File: src/rtl/conv_maxpool_stream_pkg.sv
// Shared pixel type and signed-max helper for the conv max-pool stream stage.
package conv_pool_pkg;
  localparam int DATA_W = 16;
  localparam int POOL_K = 3;
  localparam int POOL_S = 2;

  typedef logic signed [DATA_W-1:0] pix_t;

  function automatic pix_t smax(input pix_t a, input pix_t b);
    return (a > b) ? a : b;
  endfunction
endpackage

File: src/rtl/conv_maxpool_stream_if.sv
// Input/output pixel stream bundle; slave is the pooling block, master the environment.
interface conv_maxpool_stream_if;
  import conv_pool_pkg::*;
  logic in_valid;
  logic in_ready;
  pix_t in_data;
  logic out_valid;
  logic out_ready;
  pix_t out_data;
  logic out_last;
  logic frame_done;

  modport slave (
    input  in_valid, in_data, out_ready,
    output in_ready, out_valid, out_data, out_last, frame_done
  );
  modport master (
    output in_valid, in_data, out_ready,
    input  in_ready, out_valid, out_data, out_last, frame_done
  );
endinterface

File: src/rtl/conv_maxpool_rowbuf.sv
// One row of vertical partial maxima; combinational read, registered write.
module conv_maxpool_rowbuf
  import conv_pool_pkg::*;
#(
  parameter int DEPTH = 27,
  parameter int AW    = 5
) (
  input  logic          clk,
  input  logic [AW-1:0] rd_addr,
  output pix_t          rd_data,
  input  logic          wr_en,
  input  logic [AW-1:0] wr_addr,
  input  pix_t          wr_data
);
  pix_t mem [DEPTH];

  // Addresses past DEPTH only occur on cycles whose read result is ignored.
  assign rd_data = (int'(rd_addr) < DEPTH) ? mem[rd_addr] : '0;

  always_ff @(posedge clk) begin
    if (wr_en && (int'(wr_addr) < DEPTH)) mem[wr_addr] <= wr_data;
  end
endmodule

File: src/rtl/conv_maxpool_stream.sv
// 3x3 stride-2 streaming max pool over a raster pixel stream.
// Optional CONV_MAXPOOL_RELU_EN clamps negative inputs to zero before pooling.
module conv_maxpool_stream
  import conv_pool_pkg::*;
#(
  parameter int IN_H = 55,
  parameter int IN_W = 55
) (
  input  logic                  clk,
  input  logic                  rst_n,
  conv_maxpool_stream_if.slave  bus
);
  localparam int OUT_H = (IN_H - 1) / 2;
  localparam int OUT_W = (IN_W - 1) / 2;
  localparam int XW    = $clog2(IN_W);
  localparam int YW    = $clog2(IN_H);
  localparam int AW    = (OUT_W > 1) ? $clog2(OUT_W) : 1;
  localparam logic [XW-2:0] K_ONE = 1;

  logic [XW-1:0] x;
  logic [YW-1:0] y;
  pix_t          hacc, v, h, rb_q, pooled, rb_wdata;
  logic          in_fire, out_fire, col_done, emit, x_last, y_last;
  logic [AW-1:0] k;

  assign bus.in_ready = !bus.out_valid || bus.out_ready;
  assign in_fire      = bus.in_valid && bus.in_ready;
  assign out_fire     = bus.out_valid && bus.out_ready;

`ifdef CONV_MAXPOOL_RELU_EN
  assign v = bus.in_data[DATA_W-1] ? '0 : bus.in_data;
`else
  assign v = bus.in_data;
`endif

  assign x_last = (x == XW'(2 * OUT_W));
  assign y_last = (y == YW'(2 * OUT_H));

  // Even column > 0 closes window k and also opens window k+1.
  assign h        = smax(hacc, v);
  assign col_done = in_fire && (x != '0) && !x[0];
  assign k        = AW'(x[XW-1:1] - K_ONE);

  assign pooled   = smax(rb_q, h);
  assign emit     = col_done && (y != '0) && !y[0];
  assign rb_wdata = ((y != '0) && y[0]) ? pooled : h;

  conv_maxpool_rowbuf #(.DEPTH(OUT_W), .AW(AW)) u_rowbuf (
    .clk     (clk),
    .rd_addr (k),
    .rd_data (rb_q),
    .wr_en   (col_done),
    .wr_addr (k),
    .wr_data (rb_wdata)
  );

  always_ff @(posedge clk or negedge rst_n) begin
    if (!rst_n) begin
      x    <= '0;
      y    <= '0;
      hacc <= '0;
    end else if (in_fire) begin
      hacc <= x[0] ? h : v;
      if (x_last) begin
        x <= '0;
        y <= y_last ? '0 : y + YW'(1);
      end else begin
        x <= x + XW'(1);
      end
    end
  end

  always_ff @(posedge clk or negedge rst_n) begin
    if (!rst_n) begin
      bus.out_valid  <= 1'b0;
      bus.out_data   <= '0;
      bus.out_last   <= 1'b0;
      bus.frame_done <= 1'b0;
    end else begin
      bus.frame_done <= out_fire && bus.out_last;
      if (emit) begin
        bus.out_valid <= 1'b1;
        bus.out_data  <= pooled;
        bus.out_last  <= x_last && y_last;
      end else if (out_fire) begin
        bus.out_valid <= 1'b0;
        bus.out_last  <= 1'b0;
      end
    end
  end
endmodule

File: src/flat_wrapper.sv
// flat-port wrapper written by rule: the top's interface ports become plain ports
module conv_maxpool_stream_flat import conv_pool_pkg::*;
#(
  parameter int IN_H = 55,
  parameter int IN_W = 55
)
  (clk, rst_n, bus_in_valid, bus_in_data, bus_out_ready, bus_in_ready, bus_out_valid, bus_out_data, bus_out_last, bus_frame_done);
  conv_maxpool_stream_if bus_i ();
  input  logic clk;
  input  logic rst_n;
  input wire logic [$bits(bus_i.in_valid)-1:0] bus_in_valid;
  input wire logic [$bits(bus_i.in_data)-1:0] bus_in_data;
  input wire logic [$bits(bus_i.out_ready)-1:0] bus_out_ready;
  output wire logic [$bits(bus_i.in_ready)-1:0] bus_in_ready;
  output wire logic [$bits(bus_i.out_valid)-1:0] bus_out_valid;
  output wire logic [$bits(bus_i.out_data)-1:0] bus_out_data;
  output wire logic [$bits(bus_i.out_last)-1:0] bus_out_last;
  output wire logic [$bits(bus_i.frame_done)-1:0] bus_frame_done;
  assign bus_i.in_valid = bus_in_valid;
  assign bus_i.in_data = bus_in_data;
  assign bus_i.out_ready = bus_out_ready;
  assign bus_in_ready = bus_i.in_ready;
  assign bus_out_valid = bus_i.out_valid;
  assign bus_out_data = bus_i.out_data;
  assign bus_out_last = bus_i.out_last;
  assign bus_frame_done = bus_i.frame_done;
  conv_maxpool_stream #(.IN_H(IN_H), .IN_W(IN_W)) u_core (.clk(clk), .rst_n(rst_n), .bus(bus_i));
endmodule
File: config.mk
export PLATFORM = ihp-sg13g2
export DESIGN_NAME = conv_maxpool_stream_flat
export DESIGN_NICKNAME = d
export VERILOG_FILES = /design/src/rtl/conv_maxpool_stream_pkg.sv /design/src/rtl/conv_maxpool_stream_if.sv /design/src/rtl/conv_maxpool_rowbuf.sv /design/src/rtl/conv_maxpool_stream.sv /design/src/flat_wrapper.sv
export SDC_FILE = /design/constraint.sdc
export NUM_CORES = 1
export LEC_CHECK = 0
export ABC_CLOCK_PERIOD_IN_PS = 3890
export BUFFER_PORTS_ARGS = -buffer_cell sg13g2_buf_2
export CAP_MARGIN = 0
export CORE_UTILIZATION = 40
export DETAILED_ROUTE_END_ITERATION = 7
export PLACE_DENSITY = 0.68
export RECOVER_POWER = 50
export SLEW_MARGIN = 20
export SYNTH_ARGS = -nofsm -noshare
export SYNTH_HDL_FRONTEND = slang
export SYNTH_SLANG_ARGS = --single-unit
export TNS_END_PERCENT = 1
File: constraint.sdc
create_clock -name clk -period 3.89 [get_ports clk]
set_input_delay 0.389 -clock clk [delete_from_list [all_inputs] [get_ports clk]]
set_output_delay 0.389 -clock clk [all_outputs]
set_load 0.05 [all_outputs]
==> results_dict.tcl, run 1 <==
set metrics [dict create \
    critPathMaxFanout 8 \
    most-common-layout-cells "nand2_1 (495), dfrbpq_1 (479), o21ai_1 (452), tiehi (432), buf_1 (261)" \
    detail-route-antenna-nets 0 \
    cp-end-kind "register" \
    die_h_um 372.0 \
    rsz0062_at_grt "no" \
    cts_tree "built" \
    final_cells 2925 \
    cp.arrival_ns 3.83 \
    grtUsageTotal 0.08344 \
    numCtsBuffers 77 \
    die_w_um 372.0 \
    yosys.area.top_type "dfrbpq_1" \
    setup_viol 0 \
    totalWireLength_um 89590 \
    ys_seq_area_frac 0.5167 \
    timing.fmax_ghz 0.2739 \
    drt_iter0_markers 1108 \
    violations "max-fanout violations" \
    place_inst 2843 \
    leakagePower_nw 4163 \
    syn_area_mm2 0.04542 \
    crit_top_cell "mux2_1" \
    tns_ns 0 \
    grt_pass1_wl_um 136000 \
    worstSetupPathType "reg2reg" \
    overflow 0 \
    wire_per_inst_um 30.63 \
    final_common_cell "nand2_1" \
    fin_worst_skew_ns 0.008644 \
    status "finished, violations left" \
    worstPathRequired_ns 4.07 \
    diodes 0 \
    num_tap_cells 0 \
    drc_errors 0 \
    crit_chain "buf_4 -> buf_8 -> buf_1 -> mux2_1 -> mux2_1 -> and2_1 -> a221oi_1 -> a221oi_1 -> mux2_1 -> nor4_1 -> nand4_1 -> nor4_1 -> a221oi_1 -> o21ai_1 -> buf_2 -> mux2_1 -> buf_1 -> o21ai_1" \
    post-place-ws_ns 0.2574 \
    min-delay-path-class "in2reg" \
    clkTransAtPathRegs_ns 0.03 \
    hold_viol 0 \
    yosys_warnings 1 \
    cts-htree-levels 4 \
    cp_slowest_stage_delay_ns 0.33 \
    grt_antenna_before_repair 0 \
    ys_ff_latch 479 \
    grt_max_degree 17 \
    slew-limit-headroom 0.7477 \
    portBuffers 39 \
    maxCapViolations 0 \
    io_pins 40 \
    viasPerCell 6.337 \
    synthFlopType "dfrbpq_1" \
    period_needed_ns 3.652 \
    netlist.area_leader.share 0.5167 \
    cts_resized 0 \
    p_per_area_mw_per_mm2 349.6 \
    finalWorstSetupSlack_ns 0.2385 \
    drt_first_pass_iters 5 \
    synth_cell_type_count 45 \
    area_growth_pct 10.80 \
    postCtsSetupRepairBufs 0 \
    cts_root_buf "buf_16" \
    clk_latency_ns 0.32 \
    grtUsagemetal3 0.1346 \
    grt_pass1_vias 18670 \
    core_area_mm2 0.1119 \
    dieArea_mm2 0.1384 \
    hold_buffers 0 \
    drive_gt1_frac 0.06188 \
    dp_hpwl_um 69560 \
    busiest_layer "Metal2" \
    synth_area_leaders "dfrbpq_1 (52%), o21ai_1 (9.0%), mux4_1 (8.1%)" \
    nets 2942 \
    power_mw 17.59 \
    synth_area_per_cell_um2 19.21 \
    syn_inst 2365 \
    tightest_slew_ns 0.6325 \
    period_share 0.9387 \
    ir_drop_uv 9657 \
    slew_violations 0 \
    cpMaxStageDelayCell "mux2_1" \
    startpoint_type "register" \
    vias 18540 \
    initial_utilization 0.4058 \
    finalWeightedCongestion 0.5190 \
    use_metal4 0.002611 \
    cts.sinks 479 \
    clock_path_buffers 3 \
    critPathTopFamily "buffers and inverters" \
    cp_num_buf_inv 5 \
    drv_fanout 1 \
    rows 88 \
    use_metal2 0.2028 \
]
## synthesized netlist by cell type (10+ instances only)
master and count:
a221oi_1 19, nor3_1 18, nor2_1 103, a21o_1 13, a22oi_1 37, mux2_1 61, dlygate4sd2_1 11, a21oi_1 65
nor2b_1 25, nand3_1 31, mux2_2 27, inv_1 28, mux4_1 96, buf_8 38, dfrbpq_1 479, nand2_1 495
buf_4 36, and2_1 38, buf_2 48, nand2b_1 13, nand4_1 10, buf_16 32, a21oi_2 24, o21ai_1 452
buf_1 104
## final timing paths
kind                            slack, ns  cells after the start                                from                                    to
max in group asynchronous            2.73                      4                               rst_n               u_core.x[2]$_DFFE_PN0P_
worst min-delay path                 0.24                      2                       bus_out_ready       u_core.bus.frame_done$_DFF_PN0_
worst max register to register       0.24                     18             u_core.x[1]$_DFFE_PN0P_  u_core.u_rowbuf.mem[15][4]$_DFFE_PP_
worst max-delay path                 0.24                     18             u_core.x[1]$_DFFE_PN0P_  u_core.u_rowbuf.mem[15][4]$_DFFE_PP_
worst min register to register       0.28                      2  u_core.bus.out_data[5]$_DFFE_PN0P_    u_core.bus.out_data[5]$_DFFE_PN0P_
min in group asynchronous            0.39                      1                               rst_n           u_core.hacc[11]$_DFFE_PN0P_
## worst reg2reg max path, stage delays in order, from the launching register on
cell and delay, ns:
dfrbpq_1 0.31, buf_4 0.21, buf_8 0.10, buf_1 0.19, mux2_1 0.21, mux2_1 0.16
and2_1 0.11, a221oi_1 0.26, a221oi_1 0.17, mux2_1 0.16, nor4_1 0.16, nand4_1 0.16
nor4_1 0.20, a221oi_1 0.13, o21ai_1 0.08, buf_2 0.18, mux2_1 0.33, buf_1 0.24
o21ai_1 0.14
## power by group
| part | internal [mW] | switching, mW |
|---|---|---|
| Sequential | 8.00 | 0.360 |
| Clock | 3.02 | 1.49 |
| Combinational | 2.19 | 2.53 |
## stage by stage
stage / util / hold slack, ns / instance area (um2)
3_5_place_dp: 0.4181 / 0.2762 / 46790
2_1_floorplan: - / 0.2618 / 48550
4_1_cts: 0.4509 / 0.1837 / 50470
3_3_place_gp: 0.4181 / 0.2711 / 46790
5_1_grt: 0.4496 / 0.1765 / 50320
6_report: 0.4496 / 0.2442 / 50320
## cell families (layout without fill, tap and decap cells)
family	count (synthesis)	in the layout	synth area share
other	1	432	0.0001598
XOR/XNOR	11	11	0.003515
AND/OR/NAND/NOR	779	779	0.1360
buffers and inverters	301	430	0.09739
AO/OA/AOI/OAI	610	610	0.1295
multiplexers	184	184	0.1168
flip-flops	479	479	0.5167
## flip-flops by register name (all words and copies together) (netlist names)
name / flops
u_core.bus.out_data: 16
u_core.bus.out_valid: 1
u_core.bus.out_last: 1
u_core.u_rowbuf.mem: 432
u_core.hacc: 16
u_core.bus.frame_done: 1
u_core.y: 6
u_core.x: 6
## area by class of cell
type	count	area [um2]
repair buffers	319	2468
clock buffers	81	3674
inverters	29	159.7
fillers	6414	61600
flip-flops and latches	479	23470
multi-input cells	1584	17420
tie cells	432	3135
clock inverters	1	5.443
## routing by layer
metal	up-vias	wire [um]
Metal3	453	39760
Metal4	6	3487
Metal1	9315	-
Metal2	8762	46320
Metal5	-	11
Power figures use the tool's default switching activity.
==> run 2: changes to the inputs <==
- ABC_CLOCK_PERIOD_IN_PS: 3890 -> 3100
- CORE_MARGIN: unset -> 20
- PLACE_DENSITY: 0.68 -> 0.7
- clock period: 3.89 -> 3.1 ns (I/O delays scaled with it)
==> run 2 against run 1 <==
The run still ends with max-fanout violations unresolved. Flip-flop and latch count unchanged. Global-route usage decreased by 0.34 points. Non-clock buffer count up 148. Combinational power up 43%. Clock power rose by 26%. Largest cell class unchanged.
==> results_dict.tcl, run 2 (synthesis results as in run 1) <==
set metrics [dict create \
    status "finished, violations left" \
    violations "max-fanout violations" \
    drt_iter0_markers 956 \
    grt_pass1_wl_um 134600 \
    drt_first_pass_iters 5 \
    rsz0062_at_grt "yes" \
    io_pins 40 \
    cp.depth 18 \
    final_cells 3073 \
    hold_buffers 0 \
    fin_worst_skew_ns 0.007498 \
    worstSetupPathType "reg2reg" \
    die_h_um 377.0 \
    timing.fmax_ghz 0.3272 \
    crit_top_cell "a221oi_1" \
    cp_slowest_stage_delay_ns 0.28 \
    most-common-layout-cells "nand2_1 (494), dfrbpq_1 (477), o21ai_1 (452), tiehi (432), buf_1 (309)" \
    seq_power_share 0.458 \
    period_needed_ns 3.056 \
    grt_antenna_before_repair 0 \
    cts-htree-levels 4 \
    area_growth_pct 16.01 \
    slew_violations 0 \
    rows 88 \
    largest_reg_flops 432 \
    clock_path_buffers 3 \
    die_w_um 377.0 \
    dp_hpwl_um 68680 \
    wire_per_inst_um 28.88 \
    drc_errors 0 \
    finalWeightedCongestion 0.4962 \
    vias 18610 \
    p_sw_frac 0.2462 \
    final_common_cell "nand2_1" \
    totalWireLength_um 88750 \
    slew-limit-headroom 0.7125 \
    portBuffers 39 \
    largest-register "u_core.u_rowbuf.mem" \
    critPathTopFamily "compound AO/OA/AOI/OAI gates" \
    diodes 0 \
    viasPerCell 6.057 \
    numCtsBuffers 77 \
    startpoint_type "register" \
    grt_max_degree 17 \
    p_per_area_mw_per_mm2 434.5 \
    regToRegStartpoint "u_core.x[3]$_DFFE_PN0P_" \
    power_mw 22.90 \
    core_area_mm2 0.1119 \
    place_inst 2972 \
    cts_tree "built" \
    min-delay-path-class "in2reg" \
    ir_drop_uv 11920 \
    endpoint "u_core.u_rowbuf.mem[0][10]$_DFFE_PP_" \
    overflow 0 \
    clkPwrFrac 0.248 \
    worstPathRequired_ns 3.28 \
    r2r_end "u_core.u_rowbuf.mem[0][10]$_DFFE_PP_" \
    critPathMaxFanout 8 \
    cp-end-kind "register" \
    clk_latency_ns 0.32 \
    clkTransAtPathRegs_ns 0.02 \
    cts_root_buf "buf_16" \
    maxCapViolations 0 \
    r2r_slack_ns 0.04 \
    reg.largest.list "u_core.u_rowbuf.mem (432), u_core.bus.out_data (16), u_core.hacc (16)" \
    num_tap_cells 0 \
    grtUsageTotal 0.08007 \
    place_area_mm2 0.04876 \
    tns_ns 0 \
    detail-route-antenna-nets 0 \
    final_core_util 0.4708 \
    setup_viol 0 \
    cp_num_buf_inv 5 \
    internal_power_mw 17.26 \
    cpMaxStageDelayCell "mux2_2" \
    cts.sinks 479 \
    leakagePower_nw 4047 \
    startpoint "u_core.x[3]$_DFFE_PN0P_" \
    drive_gt1_frac 0.1035 \
    p_comb_frac 0.294 \
    cp.arrival_ns 3.24 \
    grt_pass1_vias 18980 \
    design_area_mm2 0.05269 \
    initial_utilization 0.4058 \
    hold_viol 0 \
    dieArea_mm2 0.1421 \
    power.switching_mw 5.636 \
    tightest_slew_ns 0.7208 \
    drv_fanout 1 \
    nets 3090 \
    worstRegToRegCells 18 \
    period_share 0.9858 \
    crit_chain "or3_1 -> buf_2 -> mux2_2 -> buf_2 -> and2_1 -> a221oi_1 -> a221oi_1 -> mux2_1 -> nor4_2 -> nand4_1 -> nor4_2 -> a221oi_1 -> o21ai_1 -> buf_8 -> buf_8 -> mux2_2 -> buf_4 -> o21ai_1" \
]
## run 2: cell types whose count changed in the layout (fill, tap and decap cells not counted), moves of 3 or more
cell and change:
a21oi_1 -20, mux2_1 -6, buf_1 +48, a21oi_2 +20, and3_1 -3, buf_16 +5
mux2_2 +6, buf_8 +36, and3_2 +3, buf_2 +12, buf_4 +47
## run 2: how the worst min path moves through the flow
stage / start / end / cells past startpoint
2_1_floorplan: u_core.u_rowbuf.mem[7][10]$_DFFE_PP_ / u_core.u_rowbuf.mem[7][10]$_DFFE_PP_ / 2
3_3_place_gp: u_core.u_rowbuf.mem[11][7]$_DFFE_PP_ / u_core.u_rowbuf.mem[11][7]$_DFFE_PP_ / 2
3_5_place_dp: u_core.u_rowbuf.mem[7][0]$_DFFE_PP_ / u_core.u_rowbuf.mem[7][0]$_DFFE_PP_ / 2
4_1_cts: bus_in_data[2] / u_core.hacc[2]$_DFFE_PN0P_ / 3
5_1_grt: bus_out_ready / u_core.bus.frame_done$_DFF_PN0_ / 2
6_report: bus_out_ready / u_core.bus.frame_done$_DFF_PN0_ / 2
## run 2: final cells by class
cell class	count	area (um2)
clock buffer	81	3674
clock inverter	1	5.443
fill	6336	59230
inverter	29	161.5
multi-input combinational	1584	17570
sequential	479	23470
tie	432	3135
timing repair buffer	467	4683
## run 2: through the flow
step / hold slack, ns / setup slack (ns)
floorplan: 0.2618 / 0.1447
global placement: 0.2701 / -0.1125
detailed placement: 0.2754 / -0.1306
CTS: 0.1185 / -0.02417
global route: 0.1226 / -0.1133
finish: 0.1664 / 0.04390
## run 2: per-layer routing
layer	wire (um)	vias to the layer above	part of all wire	GRT usage
Metal5	177	-	0.0020	0.0004051
Metal4	2816	9	0.032	0.001386
Metal3	40510	383	0.46	0.1344
Metal2	45250	8592	0.51	0.1893
Metal1	-	9629	-	-
## run 2: repair_timing
item                       4_1_cts  5_1_grt
setup endpoints to repair      197      406
pin swaps                        1       18
setup buffers                    2       18
gates resized for setup          2       25
## run 2: power groups by stage
stage | registers, mW | logic (mW) | clock network (mW)
floorplan | 10.4 | 5.22 | 0
global placement | 10.5 | 6.49 | 0
detailed placement | 10.5 | 6.54 | 0
CTS | 10.5 | 6.59 | 5.71
global route | 10.6 | 7.20 | 5.92
finish | 10.5 | 6.73 | 5.69
==> run 3: changes to the inputs <==
- PLACE_DENSITY: 0.7 -> unset
==> run 3 against run 2 <==
The flow finishes with violations (max-fanout violations, negative setup slack). Critical path depth grew 1. Clock skew grew 0.010 ns. Clock power is essentially flat. Setup slack lost 0.13 ns. Count of clock-buffer cells in the layout is the same. Combinational power grew 6.8%. Sequential power is essentially flat. Final cell count grew 1.1%. Flip-flop and latch count is the same. Global-route usage grew 0.40 points. Total power grew 2.0%. Critical path type unchanged. Largest cell class unchanged.
==> results_dict.tcl, run 3 (synthesis results as in run 1) <==
set metrics [dict create \
    period_needed_ns 3.189 \
    power_mw 23.36 \
    overflow 0 \
    numCtsBuffers 77 \
    cts_root_buf "buf_16" \
    grtUsageTotal 0.08404 \
    totalWireLength_um 93110 \
    vias 19240 \
    place_inst 2989 \
    cp.arrival_ns 3.37 \
    critPathMaxFanout 7 \
    grt_pass1_vias 19520 \
    slew-limit-headroom 0.8283 \
    core_area_mm2 0.1119 \
    rows 88 \
    die_h_um 377.0 \
    tns_ns -2.702 \
    rsz0062_at_grt "yes" \
    worstPathRequired_ns 3.28 \
    drive_gt1_frac 0.1204 \
    num_tap_cells 0 \
    final_common_cell "nand2_1" \
    hold_viol 0 \
    violations "max-fanout violations, negative setup slack" \
    leakagePower_nw 4014 \
    clock_path_buffers 3 \
    dieArea_mm2 0.1421 \
    most-common-layout-cells "nand2_1 (493), dfrbpq_1 (474), o21ai_1 (452), tiehi (432), buf_1 (309)" \
    p_comb_frac 0.308 \
    diodes 0 \
    timing.fmax_ghz 0.3136 \
    final_cells 3106 \
    clk_latency_ns 0.33 \
    cts.sinks 479 \
    dp_hpwl_um 72020 \
    area_growth_pct 18.01 \
    tightest_slew_ns 0.4305 \
    design_area_mm2 0.05360 \
    power.switching_mw 5.783 \
    startpoint_type "register" \
    finalWorstSetupSlack_ns -0.08877 \
    grt_pass1_wl_um 140900 \
    internal_power_mw 17.57 \
    drc_errors 0 \
    ir_drop_uv 9941 \
    post-place-ws_ns -0.1160 \
    p_sw_frac 0.2475 \
    place_area_mm2 0.04905 \
    final_core_util 0.4789 \
    grt_max_degree 17 \
    reg.largest.list "u_core.u_rowbuf.mem (432), u_core.bus.out_data (16), u_core.hacc (16)" \
    fin_worst_skew_ns 0.01771 \
    setup_viol 172 \
    seq_power_share 0.448 \
    cp-end-kind "register" \
    nets 3123 \
    p_per_area_mw_per_mm2 435.8 \
    portBuffers 39 \
    cts-htree-levels 4 \
    clkTransAtPathRegs_ns 0.03 \
    slew_violations 0 \
    period_share 1.029 \
    die_w_um 377.0 \
    drt_first_pass_iters 6 \
    finalWeightedCongestion 0.4913 \
    hold_slack_ns 0.1641 \
    worstSetupPathType "reg2reg" \
    io_pins 40 \
    maxCapViolations 0 \
    viasPerCell 6.194 \
    drt_iter0_markers 1079 \
    r2r_slack_ns -0.09 \
    wire_per_inst_um 29.98 \
    drv_fanout 1 \
    clkPwrFrac 0.244 \
    detail-route-antenna-nets 0 \
    largest-register "u_core.u_rowbuf.mem" \
    status "finished, violations left" \
    cts_tree "built" \
    initial_utilization 0.4058 \
    largest_reg_flops 432 \
    grt_antenna_before_repair 0 \
    min-delay-path-class "in2reg" \
]
[run 3: cell types whose count changed in the layout (fill, tap and decap cells not counted), sizes merged]
| cell | change |
|---|---|
| buf | +33 |
[run 3: power by group through the flow]
stage / Combinational, mW / Sequential [mW] / Clock [mW]
2_1_floorplan: 5.22 / 10.4 / 0
3_3_place_gp: 6.68 / 10.5 / 0
3_5_place_dp: 6.76 / 10.5 / 0
4_1_cts: 6.87 / 10.5 / 5.74
5_1_grt: 7.67 / 10.5 / 5.97
6_report: 7.19 / 10.5 / 5.71
[run 3: timing repair]
action | in CTS | in global routing
hold buffers | 0 | 0
endpoints found under the hold margin | 0 | 0
setup buffers | 9 | 27
resized for setup | 11 | 84
setup endpoints to repair | 311 | 418
pin swaps | 12 | 127
[run 3: metal layers]
layer   global-route usage  vias up  routed length (um)
Metal4            0.003333        6                3287
Metal2              0.2045     9110               48540
Metal1                   -     9692                   -
Metal3              0.1353      432               41220
Metal5                   0        -                  65
[run 3: final timing paths]
kind,cells past startpoint,from,end
max,19,u_core.hacc[5]$_DFFE_PN0P_,u_core.u_rowbuf.mem[20][10]$_DFFE_PP_
min,2,bus_out_ready,u_core.bus.frame_done$_DFF_PN0_
max reg2reg,19,u_core.hacc[5]$_DFFE_PN0P_,u_core.u_rowbuf.mem[20][10]$_DFFE_PP_
min reg2reg,2,u_core.u_rowbuf.mem[14][2]$_DFFE_PP_,u_core.u_rowbuf.mem[14][2]$_DFFE_PP_
max in group asynchronous,4,rst_n,u_core.bus.out_data[12]$_DFFE_PN0P_
min in group asynchronous,1,rst_n,u_core.hacc[14]$_DFFE_PN0P_
[run 3: cell type report]
type,count,area [um2]
fillers,6267,58330
flip-flops and latches,479,23470
multi-input cells,1584,17660
repair buffers,500,5490
clock buffers,81,3674
tie cells,432,3135
inverters,29,159.7
clock inverters,1,5.443
[run 3: worst max-delay path: stages (launching register included)]
cell	delay, ns
dfrbpq_2	0.21
inv_1	0.07
a221oi_1	0.20
and4_1	0.18
a221oi_1	0.12
a221oi_1	0.22
buf_8	0.14
buf_1	0.07
mux2_2	0.19
and2_1	0.10
or4_2	0.27
buf_1	0.09
or3_1	0.15
a221oi_1	0.15
o21ai_1	0.18
buf_2	0.14
mux2_2	0.26
buf_1	0.11
buf_1	0.07
o21ai_1	0.09
